<file path="config.mk">
export PLATFORM = asap7
export DESIGN_NAME = mem_port_arbiter_flat
export DESIGN_NICKNAME = d
export VERILOG_FILES = /design/src/rtl/mem_arb_pkg.sv /design/src/rtl/mem_port_arbiter_if.sv /design/src/rtl/mem_arb_pick.sv /design/src/rtl/mem_port_arbiter.sv /design/src/flat_wrapper.sv
export SDC_FILE = /design/constraint.sdc
export NUM_CORES = 1
export LEC_CHECK = 0
export BUFFER_PORTS_ARGS = -buffer_cell BUFx2_ASAP7_75t_R
export CORE_MARGIN = 1
export CORE_UTILIZATION = 40
export CORNER = WC
export CTS_BUF_LIST = BUFx16f_ASAP7_75t_R
export CTS_CLUSTER_SIZE = 30
export DETAILED_ROUTE_END_ITERATION = 8
export HOLD_SLACK_MARGIN = 12.0
export PLACE_DENSITY = 0.72
export RECOVER_POWER = 25
export SLEW_MARGIN = 20
export SYNTH_ARGS = -nofsm -noshare
export SYNTH_HDL_FRONTEND = slang
export SYNTH_SLANG_ARGS = --single-unit
</file>
<file path="constraint.sdc">
# times in ps, capacitances in fF
create_clock -name clk -period 850 [get_ports clk]
set_clock_uncertainty 5 [all_clocks]
set_input_delay 42.5 -clock clk [delete_from_list [all_inputs] [get_ports clk]]
set_output_delay 42.5 -clock clk [all_outputs]
set_load 2 [all_outputs]
</file>
<file path="src/rtl/mem_arb_pkg.sv">
// Shared types and default widths for the memory port arbiter.
package mem_arb_pkg;

    localparam int unsigned MEM_AW = 32;
    localparam int unsigned MEM_DW = 32;

    typedef enum logic [1:0] {
        IDLE,
        ISSUE,
        WAIT
    } state_t;

    typedef enum logic [1:0] {
        OWN_NONE,
        OWN_IF,
        OWN_D
    } owner_t;

    typedef struct packed {
        logic              we;
        logic [MEM_AW-1:0] addr;
        logic [MEM_DW-1:0] wdata;
    } mem_cmd_t;

endpackage

</file>
<file path="src/rtl/mem_port_arbiter_if.sv">
// Pipeline-side and memory-side signals of the shared memory port.
// master: the arbiter's view. slave: pipeline + memory (environment) view.
interface mem_port_arbiter_if #(
    parameter int unsigned AW = 32,
    parameter int unsigned DW = 32
);
    logic          if_req;
    logic [AW-1:0] if_addr;
    logic          if_flush;
    logic [DW-1:0] if_rdata;
    logic          if_rvalid;
    logic          if_stall;

    logic          d_req;
    logic          d_we;
    logic [AW-1:0] d_addr;
    logic [DW-1:0] d_wdata;
    logic [DW-1:0] d_rdata;
    logic          d_rvalid;
    logic          d_stall;

    logic          mem_req;
    logic          mem_we;
    logic [AW-1:0] mem_addr;
    logic [DW-1:0] mem_wdata;
    logic          mem_gnt;
    logic [DW-1:0] mem_rdata;
    logic          mem_rvalid;

    modport master (
        input  if_req, if_addr, if_flush,
        input  d_req, d_we, d_addr, d_wdata,
        input  mem_gnt, mem_rdata, mem_rvalid,
        output if_rdata, if_rvalid, if_stall,
        output d_rdata, d_rvalid, d_stall,
        output mem_req, mem_we, mem_addr, mem_wdata
    );

    modport slave (
        output if_req, if_addr, if_flush,
        output d_req, d_we, d_addr, d_wdata,
        output mem_gnt, mem_rdata, mem_rvalid,
        input  if_rdata, if_rvalid, if_stall,
        input  d_rdata, d_rvalid, d_stall,
        input  mem_req, mem_we, mem_addr, mem_wdata
    );

endinterface

</file>
<file path="src/rtl/mem_arb_pick.sv">
// Combinational grant decision between fetch and data requesters.
module mem_arb_pick
    import mem_arb_pkg::*;
(
    input  logic   if_req,
    input  logic   d_req,
    input  logic   starve_hit,
    output owner_t owner
);

    // Data wins by default; a fetch that has waited through enough data grants wins instead.
    always_comb begin
        owner = OWN_NONE;
        if (if_req && starve_hit) begin
            owner = OWN_IF;
        end else if (d_req) begin
            owner = OWN_D;
        end else if (if_req) begin
            owner = OWN_IF;
        end
    end

endmodule

</file>
<file path="src/rtl/mem_port_arbiter.sv">
// Shares one single-ported memory between instruction fetch and load/store.
// One outstanding transaction; killed fetch responses are consumed silently.
module mem_port_arbiter
    import mem_arb_pkg::*;
#(
    parameter int unsigned AW         = MEM_AW,
    parameter int unsigned DW         = MEM_DW,
    parameter int unsigned STARVE_MAX = 4
)(
    input logic                clk,
    input logic                rst_n,
    mem_port_arbiter_if.master bus
);

    localparam int unsigned CW = $clog2(STARVE_MAX + 1);

    state_t        state_q, state_d;
    owner_t        owner_q, pick;
    mem_cmd_t      cmd_q;
    logic          mem_req_q;
    logic          drop_q;
    logic [CW-1:0] starve_cnt;
    logic          if_rvalid_q, d_rvalid_q;
    logic [DW-1:0] if_rdata_q, d_rdata_q;

    logic starve_hit, flush_hit;
    logic load_cmd, req_clr, drop_set, drop_clr, pulse_if, pulse_d;

    assign starve_hit = (starve_cnt == CW'(STARVE_MAX));
    assign flush_hit  = bus.if_flush && (owner_q == OWN_IF);

    mem_arb_pick u_pick (
        .if_req     (bus.if_req),
        .d_req      (bus.d_req),
        .starve_hit (starve_hit),
        .owner      (pick)
    );

    // State register.
    always_ff @(posedge clk) begin
        if (!rst_n) begin
            state_q <= IDLE;
        end else begin
            state_q <= state_d;
        end
    end

    // Next-state: a flush before grant aborts; a flush at or after grant rides through WAIT.
    always_comb begin
        state_d = state_q;
        unique case (state_q)
            IDLE:    if (pick != OWN_NONE) state_d = ISSUE;
            ISSUE: begin
                if (bus.mem_gnt) begin
                    state_d = WAIT;
                end else if (flush_hit) begin
                    state_d = IDLE;
                end
            end
            WAIT:    if (bus.mem_rvalid) state_d = IDLE;
            default: state_d = IDLE;
        endcase
    end

    // Output/control strobes for the datapath registers.
    always_comb begin
        load_cmd = 1'b0;
        req_clr  = 1'b0;
        drop_set = 1'b0;
        drop_clr = 1'b0;
        pulse_if = 1'b0;
        pulse_d  = 1'b0;
        unique case (state_q)
            IDLE:  load_cmd = (pick != OWN_NONE);
            ISSUE: begin
                req_clr  = bus.mem_gnt || flush_hit;
                drop_set = bus.mem_gnt && flush_hit;
            end
            WAIT: begin
                if (bus.mem_rvalid) begin
                    drop_clr = 1'b1;
                    pulse_if = (owner_q == OWN_IF) && !drop_q && !flush_hit;
                    pulse_d  = (owner_q == OWN_D);
                end else begin
                    drop_set = flush_hit;
                end
            end
            default: ;
        endcase
    end

    // Command register, owner and drop flag for the transaction in flight.
    always_ff @(posedge clk) begin
        if (!rst_n) begin
            owner_q   <= OWN_NONE;
            cmd_q     <= '0;
            mem_req_q <= 1'b0;
            drop_q    <= 1'b0;
        end else begin
            if (load_cmd) begin
                owner_q     <= pick;
                cmd_q.we    <= (pick == OWN_D) && bus.d_we;
                cmd_q.addr  <= (pick == OWN_D) ? bus.d_addr : bus.if_addr;
                cmd_q.wdata <= (pick == OWN_D) ? bus.d_wdata : '0;
                mem_req_q   <= 1'b1;
            end else if (req_clr) begin
                mem_req_q <= 1'b0;
            end
            if (drop_set) begin
                drop_q <= 1'b1;
            end else if (drop_clr) begin
                drop_q <= 1'b0;
            end
        end
    end

    // Response pulses and captured read data.
    always_ff @(posedge clk) begin
        if (!rst_n) begin
            if_rvalid_q <= 1'b0;
            d_rvalid_q  <= 1'b0;
            if_rdata_q  <= '0;
            d_rdata_q   <= '0;
        end else begin
            if_rvalid_q <= pulse_if;
            d_rvalid_q  <= pulse_d;
            if (pulse_if) if_rdata_q <= bus.mem_rdata;
            if (pulse_d)  d_rdata_q  <= bus.mem_rdata;
        end
    end

    // Count data grants that overtook a waiting fetch.
    always_ff @(posedge clk) begin
        if (!rst_n || !bus.if_req) begin
            starve_cnt <= '0;
        end else if (load_cmd && pick == OWN_IF) begin
            starve_cnt <= '0;
        end else if (load_cmd && pick == OWN_D && !starve_hit) begin
            starve_cnt <= starve_cnt + CW'(1);
        end
    end

    assign bus.mem_req   = mem_req_q;
    assign bus.mem_we    = cmd_q.we;
    assign bus.mem_addr  = cmd_q.addr[AW-1:0];
    assign bus.mem_wdata = cmd_q.wdata[DW-1:0];
    assign bus.if_rvalid = if_rvalid_q;
    assign bus.if_rdata  = if_rdata_q;
    assign bus.d_rvalid  = d_rvalid_q;
    assign bus.d_rdata   = d_rdata_q;
    assign bus.if_stall  = bus.if_req & ~if_rvalid_q;
    assign bus.d_stall   = bus.d_req & ~d_rvalid_q;

    // A data requester must hold d_req until its response.
    a_d_hold: assert property (@(posedge clk) disable iff (!rst_n)
        (state_q != IDLE && owner_q == OWN_D) |-> bus.d_req);

    // A fetch may only give up its request through a flush.
    a_if_hold: assert property (@(posedge clk) disable iff (!rst_n)
        (state_q != IDLE && owner_q == OWN_IF && !drop_q) |-> (bus.if_req || bus.if_flush));

endmodule

</file>
<file path="src/flat_wrapper.sv">
// flat-port wrapper written by rule: the top's interface ports become plain ports
module mem_port_arbiter_flat import mem_arb_pkg::*;
#(
    parameter int unsigned AW         = MEM_AW,
    parameter int unsigned DW         = MEM_DW,
    parameter int unsigned STARVE_MAX = 4
)
  (clk, rst_n, bus_if_req, bus_if_addr, bus_if_flush, bus_d_req, bus_d_we, bus_d_addr, bus_d_wdata, bus_mem_gnt, bus_mem_rdata, bus_mem_rvalid, bus_if_rdata, bus_if_rvalid, bus_if_stall, bus_d_rdata, bus_d_rvalid, bus_d_stall, bus_mem_req, bus_mem_we, bus_mem_addr, bus_mem_wdata);
  mem_port_arbiter_if #(.AW(AW), .DW(DW)) bus_i ();
  input logic clk;
  input logic rst_n;
  input wire logic [$bits(bus_i.if_req)-1:0] bus_if_req;
  input wire logic [$bits(bus_i.if_addr)-1:0] bus_if_addr;
  input wire logic [$bits(bus_i.if_flush)-1:0] bus_if_flush;
  input wire logic [$bits(bus_i.d_req)-1:0] bus_d_req;
  input wire logic [$bits(bus_i.d_we)-1:0] bus_d_we;
  input wire logic [$bits(bus_i.d_addr)-1:0] bus_d_addr;
  input wire logic [$bits(bus_i.d_wdata)-1:0] bus_d_wdata;
  input wire logic [$bits(bus_i.mem_gnt)-1:0] bus_mem_gnt;
  input wire logic [$bits(bus_i.mem_rdata)-1:0] bus_mem_rdata;
  input wire logic [$bits(bus_i.mem_rvalid)-1:0] bus_mem_rvalid;
  output wire logic [$bits(bus_i.if_rdata)-1:0] bus_if_rdata;
  output wire logic [$bits(bus_i.if_rvalid)-1:0] bus_if_rvalid;
  output wire logic [$bits(bus_i.if_stall)-1:0] bus_if_stall;
  output wire logic [$bits(bus_i.d_rdata)-1:0] bus_d_rdata;
  output wire logic [$bits(bus_i.d_rvalid)-1:0] bus_d_rvalid;
  output wire logic [$bits(bus_i.d_stall)-1:0] bus_d_stall;
  output wire logic [$bits(bus_i.mem_req)-1:0] bus_mem_req;
  output wire logic [$bits(bus_i.mem_we)-1:0] bus_mem_we;
  output wire logic [$bits(bus_i.mem_addr)-1:0] bus_mem_addr;
  output wire logic [$bits(bus_i.mem_wdata)-1:0] bus_mem_wdata;
  assign bus_i.if_req = bus_if_req;
  assign bus_i.if_addr = bus_if_addr;
  assign bus_i.if_flush = bus_if_flush;
  assign bus_i.d_req = bus_d_req;
  assign bus_i.d_we = bus_d_we;
  assign bus_i.d_addr = bus_d_addr;
  assign bus_i.d_wdata = bus_d_wdata;
  assign bus_i.mem_gnt = bus_mem_gnt;
  assign bus_i.mem_rdata = bus_mem_rdata;
  assign bus_i.mem_rvalid = bus_mem_rvalid;
  assign bus_if_rdata = bus_i.if_rdata;
  assign bus_if_rvalid = bus_i.if_rvalid;
  assign bus_if_stall = bus_i.if_stall;
  assign bus_d_rdata = bus_i.d_rdata;
  assign bus_d_rvalid = bus_i.d_rvalid;
  assign bus_d_stall = bus_i.d_stall;
  assign bus_mem_req = bus_i.mem_req;
  assign bus_mem_we = bus_i.mem_we;
  assign bus_mem_addr = bus_i.mem_addr;
  assign bus_mem_wdata = bus_i.mem_wdata;
  mem_port_arbiter #(.AW(AW), .DW(DW), .STARVE_MAX(STARVE_MAX)) u_core (.clk(clk), .rst_n(rst_n), .bus(bus_i));
endmodule
</file>
=== Yosys cells after proc, flatten, opt, wreduce, memory -nomap -nowiden ===
Index checks and enable logic that the tools add are counted.

* Bits of input ports: 136
* Bits in registers: 140

* Multiplexer cells: 24
* Equal/unequal tests: 10
* Reductions and logical operators: 22
* Bitwise operators: 4
* Add/sub/neg operators: 1

{| class="wikitable"
|+ Operators by type and width
! cell !! count
|-
| 32-bit two-way mux || 2
|-
| 1-bit two-way mux || 14
|-
| 2-bit two-way mux || 6
|-
| 1-bit logical AND || 9
|-
| 2-bit by 1-bit == test with 1-bit output, second input constant || 3
|-
| 2-bit == test, second input constant || 3
|-
| 2-bit one-hot mux with 3 select lines || 1
|-
| 2-bit nonzero test || 3
|-
| 1-bit zero test || 5
|-
| 3-bit by 1-bit adder with 3-bit output, second input constant || 1
|-
| 3-bit == test, second input constant || 1
|-
| 3-bit by 2-bit != test with 1-bit output, second input constant || 1
|-
| 3-bit AND reduction || 1
|-
| 1-bit bitwise AND || 2
|-
| 2-bit zero test || 1
|-
| 1-bit logical OR || 2
|-
| 2-bit by 1-bit != test with 1-bit output, second input constant || 1
|-
| 2-bit != test, second input constant || 1
|-
| 1-bit NOT || 2
|-
| 1-bit one-hot mux with 2 select lines || 1
|-
| 2-bit OR reduction || 1
|}

=== Longest topological paths before layout ===
Gate-level depths: netlist of the first run.

* Depth in word-level cells: 7
* Gate-level depth with buffers: 7
* Gate-level depth less buffers: 4

=== Cells and area by module ===
From an unflattened synthesis of the first run, not the netlist that was laid out.

* Cell total of the unflattened synthesis: 806
* Area, all modules: 96.665 um2

{| class="wikitable"
|+ By module, submodules not included
! module !! cells each !! area an instance (um2) !! instances
|-
| mem_port_arbiter || 803 || 96.388 || 1
|-
| mem_arb_pick || 3 || 0.277 || 1
|}

=== Worst setup path before layout of the first run ===
Ideal clock, no wire load.

* Path type: register -> register
* Start: reg u_core.state_q[0]
* End: reg u_core.d_rdata_q[10], in the netlist u_core.bus.d_rdata[10]
* Slack: 456.6 ps
* Period minus slack after synthesis: 393.4 ps
* Arrival time: 361.1 ps
* Stages on the path, launching flop included: 8
* Path through: DFFHQNx1 > INVx1 > OR5x1 > BUFx6f > BUFx12f > NAND2x1 > OA211x2 > BUFx3

* Longest elaborated chain between the ends: 2

{| class="wikitable"
|+ Ends and longest elaborated chain
! item !! line !! text
|-
| start, declared || mem_port_arbiter.sv:17 || <nowiki>state_t state_q, state_d;</nowiki>
|-
| start signal, assigned || mem_port_arbiter.sv:44 || <nowiki>state_q <= state_d;</nowiki>
|-
| 2-bit == test || mem_port_arbiter.sv:73 || <nowiki>unique case (state_q)</nowiki>
|-
| 1-bit two-way mux || mem_port_arbiter.sv:73 ||
|-
| end signal, assigned || mem_port_arbiter.sv:128 || <nowiki>if (pulse_d) d_rdata_q <= bus.mem_rdata;</nowiki>
|-
| end, declared || mem_port_arbiter.sv:24 || <nowiki>logic [DW-1:0] if_rdata_q, d_rdata_q;</nowiki>
|}

Every way passes these cells.
A chain may end at the register's enable or synchronous reset.

=== Worst setup path in the final report of the first run ===
* Start: reg u_core.state_q[1]
* End: reg u_core.cmd_q (netlist bit u_core.bus.mem_addr[8])

* Longest elaborated chain between the ends: 2

{| class="wikitable"
|+ Ends and longest elaborated chain
! item !! line !! text
|-
| 2-bit zero test || mem_port_arbiter.sv:73 ||
|-
| 1-bit two-way mux || mem_port_arbiter.sv:73 ||
|-
| end, declared || mem_port_arbiter.sv:19 || <nowiki>mem_cmd_t cmd_q;</nowiki>
|}

Every way passes these cells.

==> impl_metrics.tcl, run 1 <==
set metrics [dict create \
    start_kind "flip-flop" \
    status "complete, no violations" \
    rows 57 \
    power_density_mw_per_mm2 3810 \
    total_power_mw 0.467 \
    synth_common_cells "INVx1, DFFHQNx1, BUFx2" \
    io_buffers 269 \
    drc 0 \
    vias 7437 \
    leakagePower_nw 1740 \
    wl_per_cell_um 1.93 \
    yosysWarnings 1 \
    clk_latency_ps 82 \
    wl_m2_um 836 \
    drtIter0Drc 119 \
    postLayoutCellArea_um2 123 \
    numCtsBuffers 17 \
    die_y_um 17.5 \
    start_util_pct 40.3 \
    fin_nets 1169 \
    setup_violations 0 \
    gp_congestion 0.561 \
    cts_buffer_depth 2 \
    syn_to_final_growth_pct 28.0 \
    synth_fp_nets 944 \
    worstPathMaxFanout 63 \
    min_period_ps 548 \
    antenna_left 0 \
    netlist_area_um2 95.8 \
    clock-sinks 140 \
    cp_data_required_time_ps 903 \
    final_cell_count_no_fill 1160 \
    synthAdderAreaFrac_pct 0 \
    rsz0062_at_grt "false" \
    synthSimpleGateAreaFrac_pct 20.2 \
    fin_ws_ps 302 \
    seq_area_um2 40.8 \
    nFillCells 1239 \
    die_width_um 17.5 \
    grt_max_degree 85 \
    tns_ps 0 \
    drive_gt1_share_pct 51.9 \
    finalHoldViolCount 0 \
    core_area_um2 238 \
    utilization_pct 51.6 \
    grt_pass1_vias 7122 \
    hold_path.class "input port to flip-flop" \
    diodes 0 \
    slowest_stage "AO21x2" \
    cts_tree "done" \
    post_cts_resized 0 \
    vdd_drop_max_mv 1.78 \
    grtUsageTotal_pct 8.65 \
    place_hpwl_mm 1.54 \
    multi_input_area_um2 38.3 \
    crit_arrival_ps 601 \
    clk_pin_slew_ps 18 \
    wl_m4_um 320 \
    cts_htree_levels 4 \
    m3_length_um 970 \
    drv_cap 0 \
    cts_root_buf "BUFx16f" \
    worst_pin_slew_ps 222 \
    placed_cell_area_um2 109 \
    ys_seq_area_share_pct 42.6 \
    cpPeakStageDelay_ps 122 \
    dpl.cell_count 1073 \
    async_flop_share_pct 0 \
    synth_area_leaders "DFFHQNx1, OA211x2, OA21x2, AND3x1, BUFx2" \
    cp_cell_sequence "NAND2x1 > AO21x2 > BUFx5 > OR3x1 > AND3x1" \
    crit_type "flip-flop to flip-flop" \
    grt-ovfl-total 0 \
    finalMaxSlewViolations 0 \
    syn_avg_cell_area_um2 0.119 \
    crit_family "simple AND/OR/NAND/NOR gates" \
    grt_pass1_wl_mm 3.44 \
    synthCells 808 \
    synth_top_area_cell "DFFHQNx1" \
    synth_comb_area_leader "simple AND/OR/NAND/NOR gates" \
    synth_xor_area_share_pct 0.167 \
    yosysTopAreaCellShare_pct 42.6 \
    hold_ws_ps 13.6 \
    ys_types 25 \
    worstPathBufferInverterCount 1 \
    vias_per_cell 6.41 \
    dr.pass1.iters 3 \
    synth-main-ff-cell "DFFHQNx1" \
    dieArea_um2 305 \
    synth_most_common_cell "INVx1" \
    pre_cts_slack_ps 316 \
    io_pins 270 \
    cp-end-kind "flip-flop" \
    relSlewSlack_pct 30.7 \
    fmax_mhz 1820 \
    finalCritPeriodShare_pct 64.5 \
    yosys_register_bits 140 \
    wirelength_mm 2.24 \
    synth-compound-area-share_pct 19.6 \
]
-- layout by cell type (no fill, tap or decap), types with 2 or more instances in the layout --
cell	n
BUFx5	3
AO21x1	34
AND2x2	39
INVx6	3
BUFx2	324
OR4x1	2
NAND2x1	36
CKINVDCx5p33	2
OA211x2	67
AND4x1	2
BUFx16f	26
INVx1	145
AND3x1	74
OR3x1	64
DFFHQNx1	140
BUFx3	2
OA21x2	68
-- state kept, by name, indices dropped and copies added (netlist names) --
register / cells
u_core.bus.if_rdata: 32
u_core.bus.mem_we: 1
u_core.bus.if_rvalid: 1
u_core.owner_q: 2
u_core.starve_cnt: 3
u_core.bus.mem_addr: 32
u_core.state_q: 2
u_core.drop_q: 1
u_core.bus.mem_wdata: 32
u_core.bus.d_rdata: 32
u_core.bus.mem_req: 1
u_core.bus.d_rvalid: 1
-- metal layers --
layer	GRT usage (%)	share of wire [%]	vias up
M6	0	0	0
M5	2.76	4.7	0
M1	-	-	3012
M2	18.8	37	3755
M4	5.42	14	130
M3	15.8	43	540
M7	0	0	-
-- cell type report --
| cell class | count | area share, % |
|---|---|---|
| clock buffer | 24 | 6.28 |
| clock inverter | 8 | 0.999 |
| inverter | 145 | 5.17 |
| multi-input combinational | 397 | 31.3 |
| sequential | 140 | 33.3 |
| tap | 114 | 2.71 |
| timing repair buffer | 332 | 20.3 |
-- power by group --
part / switching, mW / leakage [nW] / internal [mW]
registers: 0.00264 / 368 / 0.166
logic: 0.0319 / 1190 / 0.0338
clock network: 0.0767 / 183 / 0.155
total: 0.111 / 1740 / 0.354
-- logic make-up after synthesis --
family          after synthesis
buf+inv                     271
simple gates                220
compound gates              176
flops                       140
xor+xnor                      1
-- what timing repair did --
| item | CTS | global route |
|---|---|---|
| hold buffers | 50 | 3 |
| hold endpoints to repair | 84 | 3 |
| setup buffers | 0 | 0 |
-- worst min-delay path, stage by stage --
cell and delay (ps):
BUFx2 23, AND3x1 21, OA21x2 34
-- path summary, 6_finish.rpt --
path	startpoint	to	slack [ps]	cells after the start
max	u_core.state_q[1]	u_core.bus.mem_addr[8]	302	5
min	bus_d_wdata[0]	u_core.bus.mem_wdata[0]	14	3
max reg2reg	u_core.state_q[1]	u_core.bus.mem_addr[8]	302	5
min reg2reg	u_core.bus.mem_req	u_core.bus.mem_req	81	1
Note: power is estimated with default switching activity, not from simulation.
==> run 2, diff against run 1 <==
Settings changed: PLACE_DENSITY 0.72 to 0.75.
Clock period 850 ps to 470 ps, I/O delays scaled along.
==> impl_metrics.tcl, run 2 (synthesis gave the netlist of run 1 again) <==
set metrics [dict create \
    status "complete, no violations" \
    syn_to_final_growth_pct 32.6 \
    cp-end-kind "flip-flop" \
    start_kind "flip-flop" \
    wirelength_mm 2.33 \
    finalHoldViolCount 0 \
    worst_pin_slew_ps 186 \
    die_y_um 17.5 \
    drv_cap 0 \
    whs_path_depth 4 \
    finalMaxSlewViolations 0 \
    io_pins 270 \
    grt_max_degree 68 \
    worstPathMaxFanout 67 \
    nFillCells 1169 \
    utilization_pct 53.4 \
    hold_ws_ps 15.2 \
    ctsHoldBuffers 134 \
    cts_buffer_depth 2 \
    gp_congestion 0.546 \
    crit_arrival_ps 490 \
    min_period_ps 435 \
    rsz0062_at_grt "false" \
    drtIter0Drc 195 \
    fin_nets 1256 \
    vias_per_cell 6.39 \
    drc 0 \
    clk_pin_slew_ps 16 \
    min_to "u_core.state_q[1]" \
    multi_input_area_um2 38.3 \
    hold_path.class "input port to flip-flop" \
    wl_per_cell_um 1.87 \
    vias 7968 \
    m3_length_mm 1.01 \
    post_cts_resized 0 \
    relSlewSlack_pct 41.7 \
    diodes 0 \
    cp_cell_sequence "NAND2x1 > OA31x2 > BUFx6f > OR3x1 > AND3x1 > BUFx2" \
    grtUsageTotal_pct 9.27 \
    io_buffers 269 \
    wl_m2_um 854 \
    crit_type "flip-flop to flip-flop" \
    place_hpwl_mm 1.57 \
    cts_root_buf "BUFx16f" \
    numCtsBuffers 17 \
    core_area_um2 238 \
    drive_gt1_share_pct 55.5 \
    top_layer_used "M5" \
    tns_ps 0 \
    die_width_um 17.5 \
    r2r-end "u_core.bus.mem_addr[8]" \
    worst-r2r-cell-count 6 \
    fmax_mhz 2300 \
    grt-ovfl-total 0 \
    finalCritPeriodShare_pct 92.7 \
    cts_setup_buffers 0 \
    cts_tree "done" \
    dieArea_um2 305 \
    clk_latency_ps 82 \
    crit_family "simple AND/OR/NAND/NOR gates" \
    seq_area_um2 40.8 \
    cts_htree_levels 4 \
    clock-sinks 140 \
    grt_pass1_wl_mm 3.68 \
    final_cell_mix "BUFx2, INVx1, DFFHQNx1, AND3x1, OA21x2" \
    layout_commonest_cell "BUFx2" \
    cpPeakStageDelay_ps 104 \
    hp-start "bus_mem_rvalid" \
    cp_num_cells 6 \
    wl_m4_um 368 \
    cp_data_required_time_ps 525 \
    vdd_drop_max_mv 3.00 \
    grt_pass1_vias 7625 \
    power_density_mw_per_mm2 6120 \
    r2r_start "u_core.starve_cnt[0]" \
    antenna_left 0 \
    worstPathBufferInverterCount 2 \
    setup_violations 0 \
    dr.pass1.iters 4 \
    slowest_stage "DFFHQNx1" \
    leakagePower_nw 1800 \
    rows 57 \
    reg2reg_slack_ps 35 \
    start_util_pct 40.3 \
]
==> run 2: layer usage <==
| metal | global-route usage (%) | up-vias |
|---|---|---|
| M7 | 0 | - |
| M6 | 0 | 0 |
| M5 | 2.88 | 0 |
| M4 | 5.71 | 131 |
| M3 | 16.7 | 608 |
| M2 | 20.6 | 4044 |
| M1 | - | 3185 |
==> run 2: worst min-delay path, stage by stage <==
cell	delay, ps
BUFx2	23
INVx1	13
AND3x1	23
OA21x2	37
==> run 2: worst max-delay path by stage <==
stage | startpoint | end | slack [ps]
floorplan | u_core.state_q[0] | u_core.bus.d_rdata[10] | 77
global placement | u_core.state_q[0] | u_core.bus.d_rdata[23] | 76
detailed placement | u_core.state_q[0] | u_core.bus.d_rdata[24] | 68
CTS | u_core.starve_cnt[0] | u_core.bus.mem_addr[9] | 57
global route | u_core.starve_cnt[0] | u_core.bus.mem_addr[5] | 18
finish | u_core.starve_cnt[0] | u_core.bus.mem_addr[8] | 35
==> run 2: through the flow <==
step	setup WS (ps)	cell area (um^2)	cells	power, mW
5_1_grt	18.3	127	1246	0.798
6_report	34.5	127	1246	0.778
2_1_floorplan	76.6	95.8	808	0.392
3_3_place_gp	76.5	110	1081	0.428
3_5_place_dp	68.5	110	1081	0.428
4_1_cts	57.4	127	1246	0.781
==> run 2: final cells by class <==
type	instances	area share [%]
flip-flops and latches	140	32.1
multi-input cells	397	30.2
repair buffers	419	24.7
inverters	145	4.99
clock buffers	17	4.29
well taps	114	2.62
clock inverters	14	1.10
==> run 2: power by group <==
group	switching, mW	total [mW]	internal, mW
Sequential	0.00481	0.305	0.300
Clock	0.132	0.337	0.205
Combinational	0.0624	0.136	0.0728
